## config.mk

```make
export PLATFORM = ihp-sg13g2
export DESIGN_NAME = dcache_harness_bridge
export DESIGN_NICKNAME = d
export VERILOG_FILES = /design/src/rtl/dcache_harness_bridge.sv
export SDC_FILE = /design/constraint.sdc
export NUM_CORES = 1
export LEC_CHECK = 0
export ABC_AREA = 1
export BUFFER_PORTS_ARGS = -buffer_cell sg13g2_buf_2
export CAP_MARGIN = 5
export CORE_MARGIN = 35
export CORE_UTILIZATION = 40
export DETAILED_ROUTE_END_ITERATION = 7
export PLACE_DENSITY = 0.63
export SYNTH_ARGS = -nofsm -noshare
export SYNTH_HDL_FRONTEND = slang
export SYNTH_SLANG_ARGS = --single-unit
```

## constraint.sdc

```tcl
create_clock -name clk_i -period 1.45 [get_ports clk_i]
set_input_delay 0.29 -clock clk_i [delete_from_list [all_inputs] [get_ports clk_i]]
set_output_delay 0.29 -clock clk_i [all_outputs]
set_load 0.01 [all_outputs]
```

## src/rtl/dcache_harness_bridge.sv

```systemverilog
// Bridge between the pipeline's flattened dcache port and a stallable test harness:
// request FIFO, in-flight limit, registered responses, protocol error flag, boot redirect.
package dcache_harness_bridge_pkg;
   typedef enum logic [3:0] {
      MEM_LOAD  = 4'd0,
      MEM_STORE = 4'd1,
      MEM_AMO   = 4'd2,
      MEM_LR    = 4'd3,
      MEM_SC    = 4'd4,
      MEM_FENCE = 4'd5
   } mem_op_e;

   typedef struct packed {
      logic        valid;
      logic [63:0] cause;
      logic [63:0] tval;
   } exception_t;
endpackage

module dcache_harness_bridge
   import dcache_harness_bridge_pkg::*;
#(
   parameter int unsigned     XLEN            = 64,
   parameter int unsigned     FIFO_DEPTH      = 4,
   parameter int unsigned     MAX_OUTSTANDING = 8,
   parameter int unsigned     BOOT_DELAY      = 4,
   parameter logic [XLEN-1:0] RESET_PC        = 64'h8000_0000,
   localparam int unsigned    P               = 3*XLEN + $bits(mem_op_e) + 13
) (
   input  logic             clk_i,
   input  logic             rst_ni,
   input  logic             p_req_valid,
   output logic             p_req_ready,
   input  logic [P-1:0]     p_req_payload,
   output logic             p_resp_valid,
   output logic [XLEN-1:0]  p_resp_value,
   output logic             p_ex_valid,
   output exception_t       p_ex_exception,
   output logic             h_req_valid,
   input  logic             h_req_ready,
   output logic [P-1:0]     h_req_payload,
   input  logic             h_resp_valid,
   input  logic [XLEN-1:0]  h_resp_value,
   input  logic             h_ex_valid,
   input  exception_t       h_ex_exception,
   output logic             redirect_valid_o,
   output logic [XLEN-1:0]  redirect_pc_o,
   output logic [7:0]       outstanding_o,
   output logic             err_o
);

   localparam int unsigned AW = $clog2(FIFO_DEPTH);
   localparam int unsigned CW = $clog2(BOOT_DELAY + 1);
   localparam logic [AW:0]   PTR_ONE   = 1;
   localparam logic [CW-1:0] CNT_ONE   = 1;
   localparam logic [CW-1:0] CNT_LAST  = CW'(BOOT_DELAY - 1);
   localparam logic [7:0]    OUT_ONE   = 8'd1;
   localparam logic [7:0]    OUT_LIMIT = 8'(MAX_OUTSTANDING);

   typedef enum logic [1:0] {
      BOOT_WAIT  = 2'd0,
      BOOT_REDIR = 2'd1,
      RUN        = 2'd2
   } boot_state_e;

   boot_state_e   state_q, state_d;
   logic [CW-1:0] cnt_q, cnt_d;

   logic [P-1:0]  mem_q [FIFO_DEPTH];
   logic [AW:0]   wptr_q, rptr_q;
   logic          fifo_empty, fifo_full;
   logic          push, pop;

   logic [7:0]    out_q, out_d;
   logic          completion, drop, retire;
   logic          resp_fwd, ex_fwd;

   // Boot sequencer: BOOT_DELAY cycles of wait, one redirect cycle, then RUN forever.
   always_ff @(posedge clk_i or negedge rst_ni) begin
      if (!rst_ni) begin
         state_q <= BOOT_WAIT;
         cnt_q   <= '0;
      end else begin
         state_q <= state_d;
         cnt_q   <= cnt_d;
      end
   end

   always_comb begin
      state_d          = state_q;
      cnt_d            = cnt_q;
      redirect_valid_o = 1'b0;
      unique case (state_q)
         BOOT_WAIT: begin
            if (cnt_q == CNT_LAST) state_d = BOOT_REDIR;
            else                   cnt_d   = cnt_q + CNT_ONE;
         end
         BOOT_REDIR: begin
            redirect_valid_o = 1'b1;
            state_d          = RUN;
         end
         RUN:     state_d = RUN;
         default: state_d = BOOT_WAIT;
      endcase
   end

   assign redirect_pc_o = RESET_PC;

   // Pointers carry one extra wrap bit so full and empty are distinguishable.
   assign fifo_empty = (wptr_q == rptr_q);
   assign fifo_full  = (wptr_q[AW] != rptr_q[AW]) && (wptr_q[AW-1:0] == rptr_q[AW-1:0]);

   assign p_req_ready   = (state_q == RUN) && !fifo_full && (out_q < OUT_LIMIT);
   assign push          = p_req_valid && p_req_ready;
   assign h_req_valid   = !fifo_empty;
   assign h_req_payload = mem_q[rptr_q[AW-1:0]];
   assign pop           = h_req_valid && h_req_ready;

   always_ff @(posedge clk_i or negedge rst_ni) begin
      if (!rst_ni) begin
         wptr_q <= '0;
         rptr_q <= '0;
         for (int unsigned i = 0; i < FIFO_DEPTH; i++) mem_q[i] <= '0;
      end else begin
         if (push) begin
            mem_q[wptr_q[AW-1:0]] <= p_req_payload;
            wptr_q                <= wptr_q + PTR_ONE;
         end
         if (pop) rptr_q <= rptr_q + PTR_ONE;
      end
   end

   // A completion with nothing in flight is dropped unless it pairs with a same-cycle accept.
   assign completion = h_resp_valid || h_ex_valid;
   assign drop       = completion && (out_q == '0) && !push;
   assign retire     = completion && !drop;
   assign resp_fwd   = h_resp_valid && !h_ex_valid && !drop;
   assign ex_fwd     = h_ex_valid && !drop;

   always_comb begin
      out_d = out_q;
      unique case ({push, retire})
         2'b10:   out_d = out_q + OUT_ONE;
         2'b01:   out_d = out_q - OUT_ONE;
         default: out_d = out_q;
      endcase
   end

   always_ff @(posedge clk_i or negedge rst_ni) begin
      if (!rst_ni) begin
         out_q          <= '0;
         err_o          <= 1'b0;
         p_resp_valid   <= 1'b0;
         p_resp_value   <= '0;
         p_ex_valid     <= 1'b0;
         p_ex_exception <= '0;
      end else begin
         out_q        <= out_d;
         p_resp_valid <= resp_fwd;
         p_ex_valid   <= ex_fwd;
         if (resp_fwd) p_resp_value   <= h_resp_value;
         if (ex_fwd)   p_ex_exception <= h_ex_exception;
         if ((h_resp_valid && h_ex_valid) || drop) err_o <= 1'b1;
      end
   end

   assign outstanding_o = out_q;

endmodule

```

# == Word-level counts from Yosys, hierarchy flattened ==
# Cells that the tools add are included.
# word_totals
input_bits,408
reg_bits,1051
out_inout_bits,480
word_cells,72
# classes
n_bitwise,3
n_lt_le_gt_ge,4
n_reduce_logical,25
eq_ne,9
muxes,10
n_addsub,5
# ops
operator,n
bitwise mux 836 bit,1
2-to-1 mux 209 bit,3
binary-select mux 209 bit (select 2 bit),1
demux 209 bit (select 2 bit),1
case mux 8 bit (2 select lines),1
logical AND 1 bit,13
"adder 3 x 1 -> 3 bit, second input constant",3
"adder 8 x 1 -> 8 bit, second input constant",1
logical NOT 8 bit,1
"< comparator 8 x 4 -> 1 bit, second input constant",1
"subtractor 8 x 1 -> 8 bit, second input constant",1
">= comparator 3 bit, second input constant",2
NOT 2 -> 3 bit,2
logical NOT 1 bit,5
"== test 2 x 1 -> 1 bit, second input constant",2
"== test 2 bit, second input constant",2
case mux 2 bit (2 select lines),1
"== test 3 x 2 -> 1 bit, second input constant",1
== test 3 bit,1
"< comparator 3 x 1 -> 1 bit, second input constant",1
== test 2 bit,1
logical NOT 2 bit,1
logical OR 1 bit,2
2-to-1 mux 2 bit,1
7 further kinds,7

# == Logic depth before layout (Yosys ltp) ==
# Gate-level depths: netlist (run 1).
# depth
ltp_word,12
ltp_mapped,17
ltp_nobuf,14

# == Least setup slack after synthesis (run 1) ==
# OpenSTA, ideal clock, no wires.
# synth_path
path_type,reg2reg
from,"register out_q[5], in the netlist outstanding_o[5]"
to,"register out_q[7], in the netlist outstanding_o[7]"
setup_ns,0.118
path_stages_with_launch,18
t_arrival_ns,1.285
required_time_ns,1.332
period_less_slack_ns,1.403
n_path_buf,3
setup_slack_ns,0.047
path_cell_list,dfrbpq_1 > buf_16 > nor2_2 > nand2_2 > nor3_2 > nand3_1 > buf_4 > nand2_2 > buf_8 > nand2_2 > a21oi_2 > nor2b_2 > nor2b_2 > nand2_2 > nand2_2 > nand2_2 > nor2b_2 > nor2b_2
# synth_between
elab_chain_cells,9
elab_cells_between_ends,15
classes_between,add/sub (2); order compare (1); eq/ne (2); mux (1); reduce/logical (9)
# synth_rtl
element,line_no,source
start: declaration,74,"logic [7:0] out_q, out_d;"
start signal: assignment,158,out_q <= out_d;
< comparator 8 x 4 -> 1 bit,113,assign p_req_ready = (state_q == RUN) && !fifo_full && (out_q < OUT_LIMIT);
logical AND 1 bit,113,
logical AND 1 bit,114,assign push = p_req_valid && p_req_ready;
logical NOT 1 bit,135,assign drop = completion && (out_q == '0) && !push;
logical AND 1 bit,135,
logical NOT 1 bit,136,assign retire = completion && !drop;
logical AND 1 bit,136,
== test 2 x 1 -> 1 bit / == test 2 bit (equally long branches),142,"unique case ({push, retire})"
case mux 8 bit (2 select lines) / nonzero test 2 bit (equally long branches),n/a,
# Several ways; a longest one is shown, not always the timed one.
# A chain may end at the register's enable or synchronous reset.

# == Worst setup path in the final report (run 1) ==
# layout_path
from,register rptr_q[1]
to,output port h_req_payload[82]
# layout_between
elab_chain_cells,4
# layout_rtl
element,line_no,source
start: declaration,70,"logic [AW:0] wptr_q, rptr_q;"
start signal: assignment,129,if (pop) rptr_q <= rptr_q + PTR_ONE;
NOT 2 -> 3 bit (implied by the code),116,assign h_req_payload = mem_q[rptr_q[AW-1:0]];
binary-select mux 209 bit (select 2 bit),116,
2-to-1 mux 209 bit (implied by the code) (2 in series),116,
end: declaration,41,"output logic [P-1:0] h_req_payload,"
# Every way passes these cells. The select of a mux whose other input is x is not followed.

==> out/qor.csv, run 1 <==
metric;value;unit
track_usage;10.3;%
syn_avg_cell_area;18.4;um^2
grt_start_max_net_pins;17;
syn_inst;4483;
wl;230;mm
preCtsSetupSlack;-426;ps
synth-compound-area-share;16.7;%
maxSlewHeadroom;86.9;%
synth_comb_area_leader;compound AO/OA/AOI/OAI gates;
clk_latency;410;ps
worstPathArrival;1480;ps
numClockSinks;1051;
area_growth_syn_to_layout;40.9;%
drc;0;
hpwl;174;mm
path_max_fanout;8;
setup_viol;1164;
worstSetupEndpointType;primary output;
tap_cells;0;
finClkSkew;14.7;ps
failed_checks;fanout limit, setup timing;
worstRegToRegCells;13;
design_area;116000;um^2
die_height;525;um
final.fill_count;10165;
floorplan.initialDensity;40.5;%
crit_end;h_req_payload[82];
ys_types;31;
io_buffers;823;
postPlaceCellArea;98000;um^2
p_leak;6640;nW
rsz0062_at_grt;yes;
grt_pass1_wl;327;mm
crit_path_start;rptr_q[1];
yosys.area_share.simple;9.94;%
htree_levels;5;
clk_pin_slew;20;ps
final_hold_viol_count;0;
critPathRequiredTime;1160;ps
reg2reg_to;mem_q[475];
max_clock_freq;564;MHz
drv_slew;0;
synth_xor_area_share;0.263;%
period_minus_slack;1770;ps
io_pins;888;
status;finished with violations;
powerDensity;1000;nW/um^2
clockBufferDepth;4;
core_area;204000;um^2
synth_mux_area_share;4.24;%
synth_flop_cell;dfrbpq_1;
cts_root_buf;buf_16;
num-nets-final;6743;
routed_via_density;6.12;
dr.first_iter.drc_count;1774;
vias;38802;
dp_cells;5883;
drv_fanout;1;
antenna_found_initial;1;
crit_type;flop to primary output;
hold_path_class;input port to flop;
rows;119;
dr.pass1.iters;4;
ant_nets;0;
cts_tree;done;
r2r-start;outstanding_o[5];
yosysWarnings;1;
post-route-period-util;122;%
tightest_slew;329;ps
drive_gt1_share;27.4;%
routedWlPerCell;36.2;um
fin_ws;-324;ps
grt-ovfl-total;0;
numCtsBuffers;181;
vdd_drop_max;26.0;mV
start_kind;flop;
syn-cell-area;82700;um^2
reg2reg_setup_slack;-200;ps
seq_area_frac_synth;62.3;%
die-area;275000;um^2
synth-seq-cells;1051;
stdcell_count;6338;
die_w;525;um
drv_cap;0;
grt_pass1_vias;40941;
antenna_cells;0;
gp_congestion;0.626;
==> through the flow <==
step	total power, mW	hold slack [ps]	util, %	TNS (ps)
global placement	83.1	276	48.0	-168410
floorplan	68.2	262	-	0
detailed placement	83.7	279	48.0	-167760
CTS	116	1.66	56.3	-202770
finish	117	109	57.0	-123210
global route	121	27.0	57.0	-330020
==> metal layers <==
metal	routed length (um)	share of wire [%]	GRT usage, %
Metal5	67	0.029	0
Metal4	3670	1.6	0.0853
Metal3	114000	50	18.7
Metal2	112000	49	22.7
==> power by group <==
| part | switching (mW) | internal (mW) |
|---|---|---|
| Sequential | 3.42 | 52.8 |
| Clock | 9.17 | 18.7 |
| Combinational | 16.4 | 16.1 |
| Total | 29.0 | 87.6 |
==> cell families after synthesis <==
group                     Yosys count
DFF                              1051
other                               2
and+or+nand+nor                  1113
AOI/OAI and AO/OA                1475
muxes                             193
xor gates and xnor gates           15
buffers and inverters             634
==> how the worst min path moves through the flow <==
stage | endpoint | cells after the start | start
3_5_place_dp | mem_q[101] | 2 | mem_q[101]
5_1_grt | mem_q[552] | 3 | p_req_payload[134]
3_3_place_gp | mem_q[588] | 2 | mem_q[588]
4_1_cts | mem_q[256] | 3 | p_req_payload[47]
2_1_floorplan | cnt_q[2] | 2 | cnt_q[2]
6_report | rptr_q[0] | 3 | h_req_ready
==> cell usage in the layout (no fill, tap or decap), types with 3 or more instances in the layout <==
| cell | synthesis | final |
|---|---|---|
| o21ai_1 | 1256 | 1256 |
| dfrbpq_1 | 1051 | 1048 |
| buf_2 | 137 | 984 |
| nand2_1 | 845 | 814 |
| buf_16 | 10 | 352 |
| buf_1 | 195 | 324 |
| buf_8 | 24 | 227 |
| inv_1 | 229 | 226 |
| nor2_1 | 225 | 224 |
| a22oi_1 | 210 | 210 |
| dlygate4sd3_1 | 0 | 196 |
| mux2_1 | 193 | 193 |
| buf_4 | 34 | 110 |
| tielo | 1 | 63 |
| nand2_2 | 10 | 41 |
| nand3_1 | 12 | 12 |
| xnor2_1 | 11 | 11 |
| a21oi_1 | 7 | 7 |
| inv_2 | 5 | 5 |
| xor2_1 | 4 | 4 |
| nor2_2 | 3 | 4 |
| nor2b_2 | 4 | 4 |
| nor3_1 | 3 | 3 |
| nor2b_1 | 3 | 3 |
| dfrbpq_2 | 0 | 3 |
==> Yosys cell counts (all sizes together) (7+ instances only) <==
library cell,count,area [um^2]
dfrbpq,1051,51500
mux2,193,3500
inv,234,1280
buf,400,4170
a21oi,9,92.5
xnor2,11,160
nand2,855,6240
nand3,12,109
nor2,228,1670
nor2b,7,78.0
o21ai,1256,11400
a22oi,210,2280
==> registers in the layout (all words and copies together) (netlist names) <==
name / flops
p_ex_exception: 129
err_o: 1
cnt_q: 3
p_resp_value: 64
p_resp_valid: 1
mem_q: 836
p_ex_valid: 1
rptr_q: 3
state_q: 2
outstanding_o: 8
wptr_q: 3
==> final cells by class <==
cell class                 count  area, um^2  area share, %
sequential                  1051       51500           44.2
clock buffer                 186        8440           7.24
inverter                     234        1310           1.12
timing repair buffer        2007       29000           24.9
multi-input combinational   2796       25800           22.2
tie                           64         464          0.399
==> critical path, cell delays in order (launching register included) <==
cell	delay [ps]
dfrbpq_2	190
buf_8	80
inv_8	30
nor2_2	90
buf_8	110
buf_16	80
buf_16	80
buf_16	70
a22oi_1	60
o21ai_1	110
buf_2	160
==> timing repair <==
| action | in CTS | in global routing |
|---|---|---|
| setup buffers | 44 | 32 |
| setup endpoints to repair | 1177 | 1250 |
| hold buffers | 196 | 0 |
| hold endpoints to repair | 195 | 0 |
| resized for setup | 419 | 142 |
| pin swaps | 56 | 64 |
No activity file was read; power rests on OpenSTA's default activity.
==> run 2, diff against run 1 <==
==> constraint.sdc (replaced) <==
create_clock -name clk_i -period 1.45 [get_ports clk_i]
set_input_delay 0.145 -clock clk_i [delete_from_list [all_inputs] [get_ports clk_i]]
set_output_delay 0.145 -clock clk_i [all_outputs]
set_load 0.01 [all_outputs]
==> out/qor.csv, run 2 (synthesis results as in run 1) <==
metric;value;unit;change
powerDensity;1000;nW/um^2;about the same
rsz0062_at_grt;yes;;
worstSetupEndpointType;primary output;;
die-area;275000;um^2;unchanged
grt_pass1_vias;41782;;+2.1%
drc;0;;unchanged
tightest_slew;332;ps;+2.37 ps
num-nets-final;6911;;+2.5%
routedWlPerCell;35.8;um;-1.3%
die_height;525;um;unchanged
period_minus_slack;1710;ps;-64.3 ps
die_w;525;um;unchanged
hold_path_class;flop to flop;;
vias;39835;;+2.7%
io_buffers;823;;unchanged
metal3_length;116;mm;+1.4%
final_cell_mix;o21ai_1 (1256), dfrbpq_1 (1050), buf_2 (981), nand2_1 (842), dlygate4sd3_1 (408);;
routed_via_density;6.12;;about the same
io_pins;888;;unchanged
start_kind;flop;;
design_area;116000;um^2;-0.20%
drive_gt1_share;25.3;%;-2.1 points
drv_slew;0;;unchanged
reg.largest.list;mem_q x836, p_ex_exception x129, p_resp_value x64;;
p_sw_share;25.0;%;+0.13 points
area_growth_syn_to_layout;40.6;%;
dr_wl_metal4;4.88;mm;+33%
final_common_cell;o21ai_1;;
path_max_fanout;8;;unchanged
numClockSinks;1051;;unchanged
finClkSkew;17.8;ps;+3.17 ps
max_clock_freq;585;MHz;+3.8%
failed_checks;fanout limit, setup timing;;
rows;119;;unchanged
ant_nets;0;;unchanged
tap_cells;0;;unchanged
grt-ovfl-total;0;;unchanged
worstPathArrival;1560;ps;+80 ps
antenna_found_initial;0;;-1
power;116;mW;-0.22%
critPathRequiredTime;1310;ps;+150 ps
crit_type;flop to primary output;;
hold_slack;284;ps;+175 ps
dr.pass1.iters;5;;+1
grt_start_max_net_pins;17;;unchanged
clk_latency;420;ps;about the same
drv_cap;0;;unchanged
power_frac_comb;27.8;%;about the same
preCtsSetupSlack;-300;ps;+126 ps
antenna_cells;0;;unchanged
gp_congestion;0.627;;about the same
clk_pin_slew;20;ps;about the same
floorplan.initialDensity;40.5;%;unchanged
largest_reg_flops;836;;unchanged
clockBufferDepth;4;;unchanged
track_usage;10.4;%;+0.085 points
setup_viol;639;;-45%
wl;233;mm;+1.3%
p_leak;6650;nW;+0.20%
grt_pass1_wl;330;mm;+1.2%
cts_root_buf;buf_16;;
postPlaceCellArea;96800;um^2;-1.2%
p_sw;29.1;mW;+0.29%
dr.first_iter.drc_count;1882;;+6.1%
p_int;87.3;mW;-0.39%
drv_fanout;1;;unchanged
maxSlewHeadroom;86.8;%;-0.094 points
status;finished with violations;;
final_hold_viol_count;0;;unchanged
wl_metal2;111;mm;-0.26%
numCtsBuffers;181;;unchanged
power.share.sequential;48.3;%;about the same
vdd_drop_max;19.5;mV;-25%
cts_tree;done;;
htree_levels;5;;unchanged
fin_ws;-260;ps;+64.3 ps
core_area;204000;um^2;unchanged
largest-register;mem_q;;
final.fill_count;10072;;-0.91%
hpwl;171;mm;-1.8%
pwr-share-clk;23.9;%;about the same
post-route-period-util;118;%;-4.4 points
[run 2: cell types whose count changed in the layout (fill, tap and decap cells not counted), sizes merged]
cell / delta
buf: -44
dlygate4sd3: +212
[run 2: metal layers]
metal,part of all wire (%),track usage (%)
Metal2,48,22.7
Metal4,2.1,0.130
Metal5,0.26,0.0675
Metal3,50,18.9
[run 2: worst paths after layout]
path | from | end | slack (ps) | depth (start not counted)
max in group asynchronous | rst_ni | mem_q[796] | 430 | 5
min in group asynchronous | rst_ni | mem_q[290] | 400 | 3
worst max register to register | rptr_q[0] | p_ex_exception[29] | -180 | 12
worst min-delay path | mem_q[597] | mem_q[597] | 280 | 2
worst max-delay path | rptr_q[1] | h_req_payload[5] | -260 | 11
worst min register to register | mem_q[597] | mem_q[597] | 280 | 2
[run 2: repair_timing]
item	4_1_cts	5_1_grt
hold endpoints to repair	1039	0
setup buffers	26	28
pin swaps	82	55
gates resized for setup	294	151
hold buffers	408	0
setup endpoints to repair	1108	1250
[run 2: power by group through the flow]
stage	clock [mW]	sequential, mW	combinational [mW]
final	27.8	56.2	32.3
after global routing	29.0	56.8	35.0
after CTS	27.9	56.1	31.1
after detailed placement	0	56.3	26.1
after global placement	0	56.2	25.7
after floorplan	0	55.6	12.6
[run 2: area by class of cell]
type	count	area (um^2)	area share, %
clock buffers	186	8440	7.26
tie cells	64	464	0.400
repair buffers	2175	28800	24.8
flip-flops and latches	1051	51500	44.3
multi-input cells	2796	25800	22.2
inverters	234	1310	1.13
[run 2: critical path, cell delays in order (launching register included)]
cell and delay [ps]:
dfrbpq_1 170, buf_2 90, inv_4 40, nor2_2 90, buf_16 120, buf_2 100
buf_16 80, buf_8 80, buf_2 80, a22oi_1 70, o21ai_1 80, buf_2 140
[run 2: metrics by stage]
| step | setup TNS [ps] | instances | util (%) |
|---|---|---|---|
| 5_1_grt | -242310 | 6506 | 56.9 |
| 4_1_cts | -176300 | 6481 | 56.2 |
| 6_report | -47980 | 6506 | 56.9 |
| 3_3_place_gp | -42030 | 5857 | 47.4 |
| 2_1_floorplan | 0 | 4545 | - |
| 3_5_place_dp | -62770 | 5862 | 47.4 |
==> run 3, diff against run 2 <==
--- a/config.mk
+++ b/config.mk
@@ -10,8 +10,9 @@
 export CAP_MARGIN = 5
 export CORE_MARGIN = 35
 export CORE_UTILIZATION = 40
+export CTS_BUF_LIST = sg13g2_buf_8 sg13g2_buf_16
 export DETAILED_ROUTE_END_ITERATION = 7
-export PLACE_DENSITY = 0.63
+export PLACE_DENSITY = 0.62
 export SYNTH_ARGS = -nofsm -noshare
 export SYNTH_HDL_FRONTEND = slang
 export SYNTH_SLANG_ARGS = --single-unit
==> out/qor.csv, run 3 (synthesis results as in run 1) <==
metric;value;unit;change
status;finished with violations;;
failed_checks;fanout limit, setup timing;;
cp_cell_sequence;buf_8, inv_8, nor2_2, buf_8, buf_8, buf_16, buf_8, a22oi_1, o21ai_1, buf_2;;
cts_tree;done;;
grt_start_max_net_pins;17;;unchanged
routed_via_density;6.09;;-0.47%
finalCoreUtilization;57.2;%;+0.31 points
floorplan.initialDensity;40.5;%;unchanged
rsz0062_at_grt;yes;;
clk_latency;420;ps;about the same
area_growth_syn_to_layout;41.4;%;
worstPathArrival;1560;ps;about the same
reg.largest.list;mem_q x836, p_ex_exception x129, p_resp_value x64;;
antenna_found_initial;3;;+3
power;115;mW;-0.95%
wl_metal2;114;mm;+2.3%
final_cell_mix;o21ai_1 (1256), dfrbpq_1 (1049), buf_2 (1005), nand2_1 (843), dlygate4sd3_1 (406);;
core_area;204000;um^2;unchanged
io_pins;888;;unchanged
hold_path_class;input port to flop;;
numCtsBuffers;181;;unchanged
dr_wl_metal4;4.80;mm;-1.5%
rows;119;;unchanged
final_hold_viol_count;0;;unchanged
hpwl;175;mm;+1.9%
path_common_cell;buf_8;;
setup_viol;963;;+51%
vdd_drop_max;45.6;mV;+130%
drv_cap;0;;unchanged
dr.first_iter.drc_count;2014;;+7.0%
drv_slew;0;;unchanged
crit_type;flop to primary output;;
grt_pass1_vias;41637;;-0.35%
wl;231;mm;-0.75%
cts_root_buf;buf_16;;
clk_pin_slew;30;ps;about the same
gp_congestion;0.618;;-1.3%
post-route-period-util;117;%;-0.64 points
drv_fanout;1;;unchanged
preCtsSetupSlack;-503;ps;-203 ps
tns;-72790;ps;-24810 ps
grt-ovfl-total;0;;unchanged
routedWlPerCell;35.4;um;-1.0%
largest_reg_flops;836;;unchanged
num-nets-final;6927;;+0.23%
io_buffers;823;;unchanged
drive_gt1_share;25.5;%;+0.26 points
max_clock_freq;588;MHz;+0.55%
largest-register;mem_q;;
crit_slowest_cell;dfrbpq_2;;
final_common_cell;o21ai_1;;
tap_cells;0;;unchanged
fin_ws;-251;ps;+9.33 ps
critPathRequiredTime;1310;ps;about the same
path_buf_inv;7;;-1
tightest_slew;325;ps;-6.78 ps
cp_top_family;buffers and inverters;;
numClockSinks;1051;;unchanged
critPathMaxStageDelay;190;ps;+20 ps
ant_nets;0;;unchanged
maxSlewHeadroom;87.0;%;+0.27 points
clockBufferDepth;4;;unchanged
htree_levels;5;;unchanged
p_leak;6620;nW;-0.47%
path_max_fanout;6;;-2
worstSetupEndpointType;primary output;;
finClkSkew;16.8;ps;-0.995 ps
vias;39759;;-0.19%
dr.pass1.iters;5;;unchanged
die_height;525;um;unchanged
start_kind;flop;;
grt_pass1_wl;328;mm;-0.66%
period_minus_slack;1700;ps;-9.33 ps
die-area;275000;um^2;unchanged
die_w;525;um;unchanged
metal3_length;112;mm;-3.2%
powerDensity;986;nW/um^2;-1.5%
drc;0;;unchanged
track_usage;10.3;%;-0.070 points
-- run 3: cell count changes in the layout (fill, tap and decap cells not counted), sizes merged --
cell and delta:
antennanp +2, buf +18, dlygate4sd3 -2
-- run 3: metal layers --
layer   vias to the layer above  part of all wire, %  GRT usage [%]
Metal1                    19980                    -              -
Metal2                    19027                   49           23.2
Metal3                      742                   49           18.3
Metal4                       10                  2.1          0.111
Metal5                        -                0.022              0
-- run 3: repair_timing --
| action | CTS | global route |
|---|---|---|
| endpoints found under the hold margin | 1036 | 0 |
| hold buffers | 406 | 0 |
| pin swaps | 37 | 75 |
| setup buffers | 31 | 50 |
| endpoints found under the setup margin | 1053 | 1219 |
| resized for setup | 189 | 218 |
-- run 3: report_power, final --
part           switching [mW]  internal, mW
combinational            16.3          14.9
sequential               3.34          52.8
clock                    9.22          18.7
total                    28.9          86.3
-- run 3: worst register-to-register path, delay by kind of cell (launching register included) --
| kind | cells | stage delay, ps |
|---|---|---|
| simple gates | 3 | 290 |
| xor+xnor | 1 | 100 |
| compound gates | 1 | 120 |
| buf+inv | 9 | 790 |
| flops | 1 | 190 |
-- run 3: final cells by class --
cell class	instances	area, um^2
diodes	2	10.9
clock buffers	186	8440
fillers	10082	87400
inverters	234	1310
multi-input cells	2796	25700
flip-flops and latches	1051	51500
tie cells	64	464
repair buffers	2191	29500
-- run 3: metrics by stage --
| stage | instances | area, um^2 | hold WS [ps] |
|---|---|---|---|
| 6_report | 6524 | 117000 | 138 |
| 3_3_place_gp | 5848 | 97700 | 272 |
| 4_1_cts | 6481 | 114000 | 25.0 |
| 5_1_grt | 6524 | 117000 | 70.0 |
| 3_5_place_dp | 5861 | 97800 | 279 |
| 2_1_floorplan | 4545 | 83100 | 242 |
-- run 3: path summary, 6_finish.rpt --
path | start | to | slack, ps | cells past startpoint
min in group asynchronous | rst_ni | mem_q[170] | 400 | 2
max reg2reg | rptr_q[1] | mem_q[704] | -180 | 14
min reg2reg | cnt_q[2] | cnt_q[2] | 280 | 2
max in group asynchronous | rst_ni | mem_q[383] | 200 | 7
min | h_ex_valid | outstanding_o[2] | 140 | 5
max | rptr_q[1] | h_req_payload[42] | -250 | 10
